===== src/rtl/alu_share_arbiter.sv =====
// Two-requester round-robin arbiter in front of one shared combinational ALU.
// One operation in flight: IDLE (grant) -> EXEC (evaluate) -> RESP (hold result until taken).
module alu_share_arbiter #(
  parameter int unsigned WIDTH     = 32,
  parameter int unsigned CNT_WIDTH = 16
) (
  input  logic                 clk,
  input  logic                 rst_n,
  input  logic [1:0]           req_valid,
  output logic [1:0]           req_ready,
  input  logic [WIDTH-1:0]     req_a_0,
  input  logic [WIDTH-1:0]     req_b_0,
  input  logic [2:0]           req_op_0,
  input  logic [WIDTH-1:0]     req_a_1,
  input  logic [WIDTH-1:0]     req_b_1,
  input  logic [2:0]           req_op_1,
  output logic [1:0]           rsp_valid,
  input  logic [1:0]           rsp_ready,
  output logic [WIDTH-1:0]     rsp_result,
  output logic                 rsp_zero,
  output logic                 rsp_lt,
  output logic                 busy,
  output logic [CNT_WIDTH-1:0] grant_cnt_0,
  output logic [CNT_WIDTH-1:0] grant_cnt_1
);

  localparam logic [CNT_WIDTH-1:0] CNT_MAX = '1;

  typedef enum logic [1:0] {IDLE, EXEC, RESP} state_t;

  state_t               r_state, w_state_nxt;
  logic                 r_ptr, r_grant;
  logic [WIDTH-1:0]     r_a, r_b, r_result;
  logic [2:0]           r_op;
  logic                 r_zero, r_lt;
  logic [CNT_WIDTH-1:0] r_cnt_0, r_cnt_1;

  logic                 w_grant, w_req_hs, w_rsp_hs;
  logic [1:0]           w_req_ready;
  logic [WIDTH-1:0]     w_alu;
  logic                 w_zero, w_lt, w_ltu;

  always_ff @(posedge clk or negedge rst_n) begin
    if (!rst_n) r_state <= IDLE;
    else        r_state <= w_state_nxt;
  end

  // Grant selection and handshakes; req_ready is held low while in reset.
  always_comb begin
    w_state_nxt = r_state;
    w_req_ready = 2'b00;
    w_grant     = 1'b0;
    w_req_hs    = 1'b0;
    w_rsp_hs    = 1'b0;
    case (r_state)
      IDLE: begin
        if (req_valid == 2'b11) w_grant = r_ptr;
        else                    w_grant = req_valid[1];
        if ((|req_valid) && rst_n) begin
          w_req_ready[w_grant] = 1'b1;
          w_req_hs             = 1'b1;
          w_state_nxt          = EXEC;
        end
      end
      EXEC: w_state_nxt = RESP;
      RESP: begin
        if (rsp_ready[r_grant]) begin
          w_rsp_hs    = 1'b1;
          w_state_nxt = IDLE;
        end
      end
      default: w_state_nxt = IDLE;
    endcase
  end

  // Shared ALU on the latched operands; flags always come from the operands.
  always_comb begin
    w_zero = (r_a == r_b);
    w_lt   = ($signed(r_a) < $signed(r_b));
    w_ltu  = (r_a < r_b);
    w_alu  = '0;
    case (r_op)
      3'b000: w_alu = r_a + r_b;
      3'b001: w_alu = r_a - r_b;
      3'b010: w_alu = r_a & r_b;
      3'b011: w_alu = r_a | r_b;
      3'b100: w_alu = r_b;
      3'b101: w_alu = WIDTH'(w_ltu);
      3'b110: w_alu = WIDTH'(w_lt);
      3'b111: w_alu = r_a ^ r_b;
      default: w_alu = '0;
    endcase
  end

  always_ff @(posedge clk or negedge rst_n) begin
    if (!rst_n) begin
      r_a      <= '0;
      r_b      <= '0;
      r_op     <= '0;
      r_grant  <= 1'b0;
      r_ptr    <= 1'b0;
      r_result <= '0;
      r_zero   <= 1'b0;
      r_lt     <= 1'b0;
    end else begin
      if (w_req_hs) begin
        r_a     <= w_grant ? req_a_1  : req_a_0;
        r_b     <= w_grant ? req_b_1  : req_b_0;
        r_op    <= w_grant ? req_op_1 : req_op_0;
        r_grant <= w_grant;
      end
      if (r_state == EXEC) begin
        r_result <= w_alu;
        r_zero   <= w_zero;
        r_lt     <= w_lt;
      end
      if (w_rsp_hs) r_ptr <= ~r_grant;
    end
  end

  // Saturating per-requester grant counters.
  always_ff @(posedge clk or negedge rst_n) begin
    if (!rst_n) begin
      r_cnt_0 <= '0;
      r_cnt_1 <= '0;
    end else if (w_req_hs) begin
      if (!w_grant && (r_cnt_0 != CNT_MAX)) r_cnt_0 <= r_cnt_0 + CNT_WIDTH'(1);
      if (w_grant && (r_cnt_1 != CNT_MAX))  r_cnt_1 <= r_cnt_1 + CNT_WIDTH'(1);
    end
  end

  assign req_ready   = w_req_ready;
  assign rsp_valid   = (r_state == RESP) ? (r_grant ? 2'b10 : 2'b01) : 2'b00;
  assign rsp_result  = r_result;
  assign rsp_zero    = r_zero;
  assign rsp_lt      = r_lt;
  assign busy        = (r_state != IDLE);
  assign grant_cnt_0 = r_cnt_0;
  assign grant_cnt_1 = r_cnt_1;

endmodule

===== config.mk =====
export PLATFORM = asap7
export DESIGN_NAME = alu_share_arbiter
export DESIGN_NICKNAME = d
export VERILOG_FILES = /design/src/rtl/alu_share_arbiter.sv
export SDC_FILE = /design/constraint.sdc
export NUM_CORES = 1
export LEC_CHECK = 0
export BUFFER_PORTS_ARGS = -buffer_cell BUFx2_ASAP7_75t_R
export CORE_UTILIZATION = 40
export CORNER = WC
export DETAILED_ROUTE_END_ITERATION = 7
export SLEW_MARGIN = 10
export SYNTH_ARGS = -nofsm -noshare
export SYNTH_HDL_FRONTEND = slang
export SYNTH_SLANG_ARGS = --single-unit
export TNS_END_PERCENT = 20

===== constraint.sdc =====
# times in ps, capacitances in fF
create_clock -name clk -period 1005 [get_ports clk]
set_clock_uncertainty 15 [all_clocks]
set_input_delay 0 -clock clk [delete_from_list [all_inputs] [get_ports clk]]
set_output_delay 0 -clock clk [all_outputs]
set_load 2 [all_outputs]

==> impl_metrics.tcl, run 1 <==
set metrics [dict create \
    status "finished clean" \
    row_count 77 \
    synth_comb_area_leader "compound AO/OA/AOI/OAI gates" \
    seq_area_um2 51.93 \
    synth_cell_types 45 \
    synth_xor_area_share_pct 6.326 \
    dr.first_iter.drc_count 380 \
    peakVddDrop_mv 2.081 \
    port_buffers 210 \
    synthTopCellsByCount "INVx1 (157), OR2x2 (140), DFFASRHQNx1 (137), AO21x1 (130), OA211x2 (92)" \
    ys.flop_type "DFFASRHQNx1" \
    switchingPower_mw 0.6374 \
    vias 16640 \
    max_slew.worst_pin.slew_ps 245.5 \
    dp_hpwl_um 4011 \
    fmax_mhz 1221 \
    clock_latency_ps 133 \
    core_region_area_um2 434.5 \
    cp_top_family "compound AO/OA/AOI/OAI gates" \
    finalHoldViolCount 0 \
    yosysWarnings 1 \
    nNetsFinal 2183 \
    cp_cell_sequence "INVx1 > OA222x2 > OR3x1 > AO21x1 > AOI21x1 > OR4x1 > AO21x1 > AO221x1 > AND2x2 > FAx1 > AO32x1 > OR4x1 > OA22x2" \
    crit_path_max_incr_delay_ps 125 \
    relSlewSlack_pct 23.27 \
    grtUsageTotal_pct 12.49 \
    hold_class "in -> async" \
    numCtsBuffers 17 \
    hold_ws_ps 3.946 \
    fin_crit_ps 819.1 \
    grt_overflow 0 \
    async_flop_share_pct 100.0 \
    syn_inst 1383 \
    cp.required_ps 1112 \
    power.share.combinational_pct 70.8 \
    rsz0062_at_grt "false" \
    postLayoutCoreUtil_pct 52.59 \
    die_height_um 22.93 \
    seq_area_frac_synth_pct 29.65 \
    clockBufferDepth 2 \
    synthToLayoutAreaGrowth_pct 30.44 \
    cts.repair.resized 0 \
    synthSimpleGateAreaFrac_pct 20.87 \
    p_int_mw 0.7592 \
    cts_root_buf "BUFx4" \
    yosysMostFrequentCell "INVx1" \
    ios 211 \
    start_util_pct 40.32 \
    arrival_ps 926 \
    wirelength_um 5519 \
    p_sw_share_pct 45.56 \
    antennaDiodeCount 0 \
    multi_input_area_um2 109.7 \
    reg2reg_depth 13 \
    synth_top_area_cell "DFFASRHQNx1" \
    place.gp.congestion 0.6478 \
    ys_top_cells_by_area "DFFASRHQNx1 (30%), OR2x2 (7.0%), AO21x1 (6.5%)" \
    finalMaxSlewViolations 0 \
    path_class "reg -> reg" \
    cts_tree "done" \
    h-tree-depth 4 \
    start_kind "flop" \
    fp.dieW_um 22.93 \
    grt_start_max_net_pins 88 \
    cp_num_cells 13 \
    tns_ps 0 \
    drtPass1Iterations 5 \
    routedWlPerCell_um 2.501 \
    finalCritPeriodShare_pct 81.51 \
    cap_violations 0 \
    synth.avg_cell_area_um2 0.1267 \
    grt_pass1_wl_um 8319 \
    yosys.area_share.adder_pct 3.196 \
    viasPerCell 7.541 \
    r2r_slack_ps 186 \
    p_leak_nw 2438 \
    powerDensity_mw_per_mm2 6123 \
    worst-path-buf-inv 1 \
    r2r_start "r_a[2]" \
    postRouteAntennaNets 0 \
    cts_sinks 137 \
    syn_area_um2 175.2 \
    path_clk_slew_ps 25 \
    setup-violations-final 0 \
    timing.rr.end "rsp_result[31]" \
    synth_compound_area_share_pct 32.21 \
    layout-drive-gt1-share_pct 56.55 \
    drc_errors 0 \
    cp-end-kind "flop" \
    synth-seq-cells 137 \
    p_seq_share_pct 20.3 \
    n_fill_cell 2299 \
    cp_max_fo 7 \
    total_power_mw 1.399 \
    slowest_stage "DFFASRHQNx1" \
    grt_pass1_vias 14780 \
    synth_top_area_share_pct 29.65 \
    clkPwrFrac_pct 9.0 \
    startpoint "r_a[2]" \
    die-area_um2 525.6 \
]
worst register-to-register path, stage by stage (launching register included):
cell and delay (ps):
DFFASRHQNx1 125, INVx1 56, OA222x2 59, OR3x1 42, AO21x1 55, AOI21x1 33
OR4x1 76, AO21x1 39, AO221x1 46, AND2x2 35, FAx1 82, AO32x1 55
OR4x1 52, OA22x2 41
per-stage QoR:
step	cell area, um2	worst slack, ps	cells
5_1_grt	228.5	163.6	2207
3_5_place_dp	195.8	199.4	1814
6_report	228.5	185.9	2207
2_1_floorplan	181.1	243.0	1519
3_3_place_gp	195.8	204.3	1814
4_1_cts	228.0	191.4	2205
power by group through the flow:
stage | registers, mW | clock network [mW] | logic [mW]
floorplan | 0.248 | 0 | 0.807
global placement | 0.283 | 0 | 0.916
detailed placement | 0.285 | 0 | 0.917
CTS | 0.282 | 0.127 | 0.977
global route | 0.289 | 0.132 | 1.03
finish | 0.283 | 0.125 | 0.990
cells in the final DEF (no fill, tap or decap), types with 28 or more instances in the layout:
cell,n
DFFASRHQNx1,137
AND2x2,60
OA22x2,36
TIEHIx1,137
MAJx2,38
OR2x2,140
OR3x1,41
OA21x2,77
OA211x2,92
OAI21x1,30
INVx1,155
AO21x1,129
NOR2x1,35
XNOR2x2,51
BUFx2,580
AO221x1,28
NAND2x1,60
kinds of logic (layout without fill, tap and decap cells):
group                      after synthesis  in the layout
AOI/OAI and AO/OA                      485            485
and+or+nand+nor                        406            406
buffers and inverters                  244            778
DFF                                    137            137
xor gates and xnor gates                69             69
adders and majority gates               41             41
other                                    1            137
registers in the layout, indices dropped and copies added (netlist names):
register     flops
r_grant          1
r_ptr            1
grant_cnt_1     16
rsp_zero         1
rsp_result      32
r_op             3
r_state          2
r_a             32
r_b             32
rsp_lt           1
grant_cnt_0     16
timing repair:
action                                 4_1_cts  5_1_grt
endpoints found under the hold margin      208        0
hold buffers                               359        0
setup buffers                                0        0
final cells by class:
cell class,instances,area share [%]
multi-input combinational,1001,48.00
tie,137,2.623
timing repair buffer,588,18.99
tap,154,1.965
clock inverter,15,1.168
clock buffer,17,1.474
sequential,137,22.73
inverter,158,3.050
layer usage:
metal  track usage, %  routed length (um)
M7            0.09575                   4
M6            0.01175                   1
M5              2.868                 159
M4              4.490                 707
M3              23.91                2555
M2              29.89                2090
worst max path at each step:
stage                          end  slack, ps
floorplan           rsp_result[31]        243
detailed placement   rsp_result[0]        199
CTS                 rsp_result[31]        191
global route         rsp_result[0]        164
finish              rsp_result[31]        186
global placement    rsp_result[31]        204
(Power assumes the default switching activity.)
==> run 2, diff against run 1 <==
- ABC_AREA: unset -> 1
- clock period: 1005 -> 770 ps (I/O delays scaled with it)
==> impl_metrics.tcl, run 2 <==
set metrics [dict create \
    status "finished clean" \
    cap_violations 0 \
    finalCritPeriodShare_pct 93.39 \
    seq_area_frac_synth_pct 27.37 \
    drtPass1Iterations 4 \
    synth-seq-cells 137 \
    postRouteAntennaNets 0 \
    r2r_slack_ps 51 \
    switchingPower_mw 1.043 \
    dp_hpwl_um 4045 \
    cts_root_buf "BUFx8" \
    hold_buffers 353 \
    layout_commonest_cell "BUFx2" \
    synthToLayoutAreaGrowth_pct 30.63 \
    synth_top_area_cell "DFFASRHQNx1" \
    async_flop_share_pct 100.0 \
    dp_slack_ps 66.00 \
    tns_ps 0 \
    max_slew.worst_pin.slew_ps 278.3 \
    die_height_um 23.78 \
    fmax_mhz 1391 \
    numCtsBuffers 17 \
    syn_area_um2 189.7 \
    peakVddDrop_mv 2.866 \
    grt_pass1_vias 16160 \
    viasPerCell 6.875 \
    cp.required_ps 831 \
    hold_ws_ps 7.055 \
    cts_tree "done" \
    timing.rr.end "rsp_result[0]" \
    port_buffers 210 \
    drc_errors 0 \
    layout_common_cells "BUFx2 (579), INVx1 (238), NOR2x1 (166)" \
    reg2reg_depth 15 \
    start_util_pct 40.46 \
    startpoint "r_a[11]" \
    synthTopCellsByCount "INVx1 (240), NOR2x1 (166), AO21x1 (165), OA21x2 (164), AOI21x1 (147)" \
    path_class "reg -> reg" \
    die-area_um2 565.4 \
    yosysWarnings 1 \
    finalMaxSlewViolations 0 \
    hold_class "in -> reg" \
    powerDensity_mw_per_mm2 8381 \
    p_sw_share_pct 50.21 \
    p_leak_nw 2713 \
    start_kind "flop" \
    p_int_mw 1.031 \
    vias 17000 \
    cts_sinks 137 \
    clock_latency_ps 132 \
    m3_usage_pct 24.04 \
    place.gp.congestion 0.6127 \
    clkPwrFrac_pct 10.8 \
    layout-drive-gt1-share_pct 42.73 \
    r2r_start "r_a[11]" \
    clockBufferDepth 2 \
    ys.flop_type "DFFASRHQNx1" \
    h-tree-depth 4 \
    synth.avg_cell_area_um2 0.1176 \
    routedWlPerCell_um 2.178 \
    fin_ws_ps 50.91 \
    arrival_ps 780 \
    relSlewSlack_pct 13.05 \
    finalHoldViolCount 0 \
    path_clk_slew_ps 20 \
    post-cts-setup-buffers 0 \
    grt_overflow 0 \
    core_region_area_um2 468.9 \
    p_seq_share_pct 17.1 \
    synth_cell_types 44 \
    grt_use_m2_pct 26.50 \
    rsz0062_at_grt "false" \
    dr.first_iter.drc_count 241 \
    nNetsFinal 2442 \
    m4_usage_pct 3.252 \
    ys_top_cells_by_area "DFFASRHQNx1 (27%), AOI21x1 (9.0%), OA21x2 (8.8%)" \
    grt_pass1_wl_um 8316 \
    total_power_mw 2.077 \
    busiest_layer "M2" \
    antennaDiodeCount 0 \
    cp_max_fo 6 \
    endpoint "rsp_result[0]" \
    fp.dieW_um 23.78 \
    wirelength_um 5383 \
    grtUsageTotal_pct 11.65 \
    yosysMostFrequentCell "INVx1" \
    syn_inst 1613 \
    setup-violations-final 0 \
    ios 211 \
    fin_crit_ps 719.1 \
    synth_top_area_share_pct 27.37 \
    cp-end-kind "flop" \
    power.share.combinational_pct 72.1 \
    grt_start_max_net_pins 70 \
    row_count 80 \
]
-- run 2: changes by cell type after synthesis, sizes merged, moves of 87 or more --
cell	before	now
AOI21	16	147
OA211	92	3
NOR2	35	176
INV	158	261
OR2	140	6
OA21	77	164
-- run 2: critical path, stage by stage, from the launching register on --
cell         delay (ps)
DFFASRHQNx1         123
XOR2x2               82
INVx3                27
NAND2x1              39
NOR2x1               41
NAND2x1              30
NOR2x1               32
OAI21x1              37
AOI21x1              28
AOI21x1              30
FAx1                 31
INVx1                26
AND4x1               46
OR5x1                38
AOI21x1              18
OAI22x1              21
-- run 2: kinds of logic after synthesis --
| logic type | share of synthesized area, % |
|---|---|
| AO/OA/AOI/OAI | 35.37 |
| XOR/XNOR | 5.257 |
| adder cells (fa/ha/maj) | 1.222 |
| buffers and inverters | 8.661 |
| flip-flops | 27.37 |
| other | 0.02306 |
| AND/OR/NAND/NOR | 22.09 |
-- run 2: how the worst min path moves through the flow --
stage,cells past startpoint,from,slack (ps),end
after floorplan,0,rst_n,-43,grant_cnt_0[0]
after global placement,1,rst_n,1,grant_cnt_0[3]
after detailed placement,1,rst_n,0.3,grant_cnt_0[2]
after CTS,6,req_b_0[12],0.5,r_b[12]
after global routing,6,req_a_0[31],3,r_a[31]
final,6,req_valid[1],7,grant_cnt_1[15]
-- run 2: per-layer routing --
metal  wire length, um  vias to the layer above
M2                2067                     9287
M7                   0                        -
M4                 458                      184
M1                   -                     6577
M3                2653                      947
M5                 204                        0
M6                   0                        0
-- run 2: through the flow --
stage               utilization [%]  cell area [um2]  std cells
finish                        52.85            247.8       2472
global route                  52.85            247.8       2472
CTS                           52.77            247.4       2470
detailed placement            45.45            213.1       2085
global placement              45.45            213.1       2085
floorplan                         -            195.7       1749
-- run 2: area by class of cell --
type | instances | area, um2
inverters | 261 | 11.81
multi-input cells | 1155 | 121.3
tie cells | 137 | 5.992
clock buffers | 19 | 5.686
clock inverters | 13 | 2.741
flip-flops and latches | 137 | 51.93
fillers | 2635 | 221.1
repair buffers | 590 | 43.70
well taps | 160 | 4.666
-- run 2: power by group through the flow --
stage	clock network (mW)	registers [mW]	logic, mW
6_report	0.225	0.354	1.50
5_1_grt	0.234	0.360	1.57
4_1_cts	0.227	0.354	1.49
3_5_place_dp	0	0.356	1.41
3_3_place_gp	0	0.355	1.41
2_1_floorplan	0	0.346	1.20
==> run 3, diff against run 2 <==
- clock period: 770 -> 830 ps (I/O delays scaled with it)
==> impl_metrics.tcl, run 3 (synthesis results as in run 2) <==
set metrics [dict create \
    status "finished clean" \
    finalCritPeriodShare_pct 85.28 \
    timing.critical_path.mode_cell "AOI21x1" \
    post_dp_cell_area_um2 212.9 \
    hold_class "in -> async" \
    m3WireLength_um 2607 \
    cts_root_buf "BUFx8" \
    hold_ws_ps 4.451 \
    start_kind "flop" \
    cp-end-kind "flop" \
    total_power_mw 1.918 \
    cp_top_family "compound AO/OA/AOI/OAI gates" \
    path_clk_slew_ps 20 \
    slowest_stage "DFFASRHQNx1" \
    grt_pass1_wl_um 8247 \
    row_count 80 \
    grt_start_max_net_pins 70 \
    clock_latency_ps 121 \
    reg2reg_depth 16 \
    cp_num_cells 16 \
    cts_sinks 137 \
    wirelength_um 5345 \
    crit_path_max_incr_delay_ps 130 \
    postRouteAntennaNets 0 \
    finalMaxSlewViolations 0 \
    drtPass1Iterations 4 \
    max_slew.worst_pin.slew_ps 244.6 \
    grtUsageTotal_pct 11.56 \
    cp_cell_sequence "INVx2 > NAND2x1 > INVx1 > OAI21x1 > OAI21x1 > AOI21x1 > NOR2x1 > OAI21x1 > AOI21x1 > AOI21x1 > FAx1 > INVx1 > AND4x1 > OR5x1 > AOI21x1 > OAI22x1" \
    wl_m4_um 463 \
    vias 16860 \
    start_util_pct 40.46 \
    final_area_um2 246.4 \
    cap_violations 0 \
    cp.required_ps 894 \
    post-cts-setup-buffers 0 \
    top_layer "M5" \
    die-area_um2 565.4 \
    clockBufferDepth 2 \
    numCtsBuffers 17 \
    cts_tree "done" \
    core_region_area_um2 468.9 \
    rsz0062_at_grt "false" \
    fin_crit_ps 707.8 \
    layout_commonest_cell "BUFx2" \
    grt_pass1_vias 15940 \
    worst-path-buf-inv 3 \
    grt_overflow 0 \
    routedWlPerCell_um 2.179 \
    synthToLayoutAreaGrowth_pct 29.86 \
    port_buffers 210 \
    nNetsFinal 2423 \
    dp_cells 2082 \
    powerDensity_mw_per_mm2 7785 \
    place.gp.congestion 0.6064 \
    fp.dieW_um 23.78 \
    setup-violations-final 0 \
    cp_max_fo 6 \
    post_layout_nonfiller_instances 2453 \
    path_class "reg -> reg" \
    layout_common_cells "BUFx2 (563), INVx1 (238), NOR2x1 (166)" \
    ios 211 \
    wl_m2_um 2084 \
    arrival_ps 771 \
    finalHoldViolCount 0 \
    viasPerCell 6.874 \
    h-tree-depth 4 \
    drc_errors 0 \
    tns_ps 0 \
    hold_buffers 337 \
    antennaDiodeCount 0 \
    fmax_mhz 1413 \
    relSlewSlack_pct 23.57 \
    peakVddDrop_mv 3.170 \
    layout-drive-gt1-share_pct 42.26 \
    dp_hpwl_um 3993 \
    p_leak_nw 2681 \
    dr.first_iter.drc_count 210 \
    die_height_um 23.78 \
]
-- run 3: changes by cell type in the layout (fill, tap and decap cells not counted), sizes merged --
| cell | delta |
|---|---|
| BUF | -20 |
| CKINVDC | +2 |
| INV | -1 |
-- run 3: routing by layer --
layer | track usage, % | vias up
M1 | - | 6539
M2 | 26.90 | 9206
M3 | 23.45 | 942
M4 | 3.067 | 176
M5 | 3.065 | 0
M6 | 0 | 0
M7 | 0 | -
-- run 3: worst register-to-register path: stages, from the launching register on --
cell and delay (ps):
DFFASRHQNx1 130, INVx2 48, NAND2x1 26, INVx1 19, OAI21x1 22, OAI21x1 34, AOI21x1 49, NOR2x1 44
OAI21x1 38, AOI21x1 29, AOI21x1 30, FAx1 31, INVx1 27, AND4x1 47, OR5x1 37, AOI21x1 18
OAI22x1 23
-- run 3: layout make-up --
cell class                 count  area, um2
timing repair buffer         571      42.02
multi-input combinational   1155      121.3
sequential                   137      51.93
fill                        2607      222.5
tap                          160      4.666
tie                          137      5.992
inverter                     261      11.81
clock buffer                  18      5.380
clock inverter                14      3.266
-- run 3: worst paths after layout --
path | slack, ps | from | endpoint
hold / removal | 4 | rst_n | r_b[23]
setup / recovery | 122 | r_a[1] | rsp_result[0]
min in group clk | 5 | req_b_0[25] | r_b[25]
hold reg to reg | 70 | rsp_result[12] | rsp_result[12]
setup reg to reg | 122 | r_a[1] | rsp_result[0]
max in group asynchronous | 686 | rst_n | r_a[12]
-- run 3: per-stage QoR --
step / util, % / setup slack (ps)
floorplan: - / 188.4
global placement: 45.41 / 143.8
detailed placement: 45.41 / 130.4
CTS: 52.51 / 126.5
global route: 52.54 / 89.98
finish: 52.54 / 122.2
-- run 3: power by group --
group          switching (mW)  internal (mW)  leakage, nW
Sequential             0.0773          0.251          329
Clock                  0.0845          0.119          144
Combinational           0.805          0.578         2210
Total                   0.967          0.948         2680
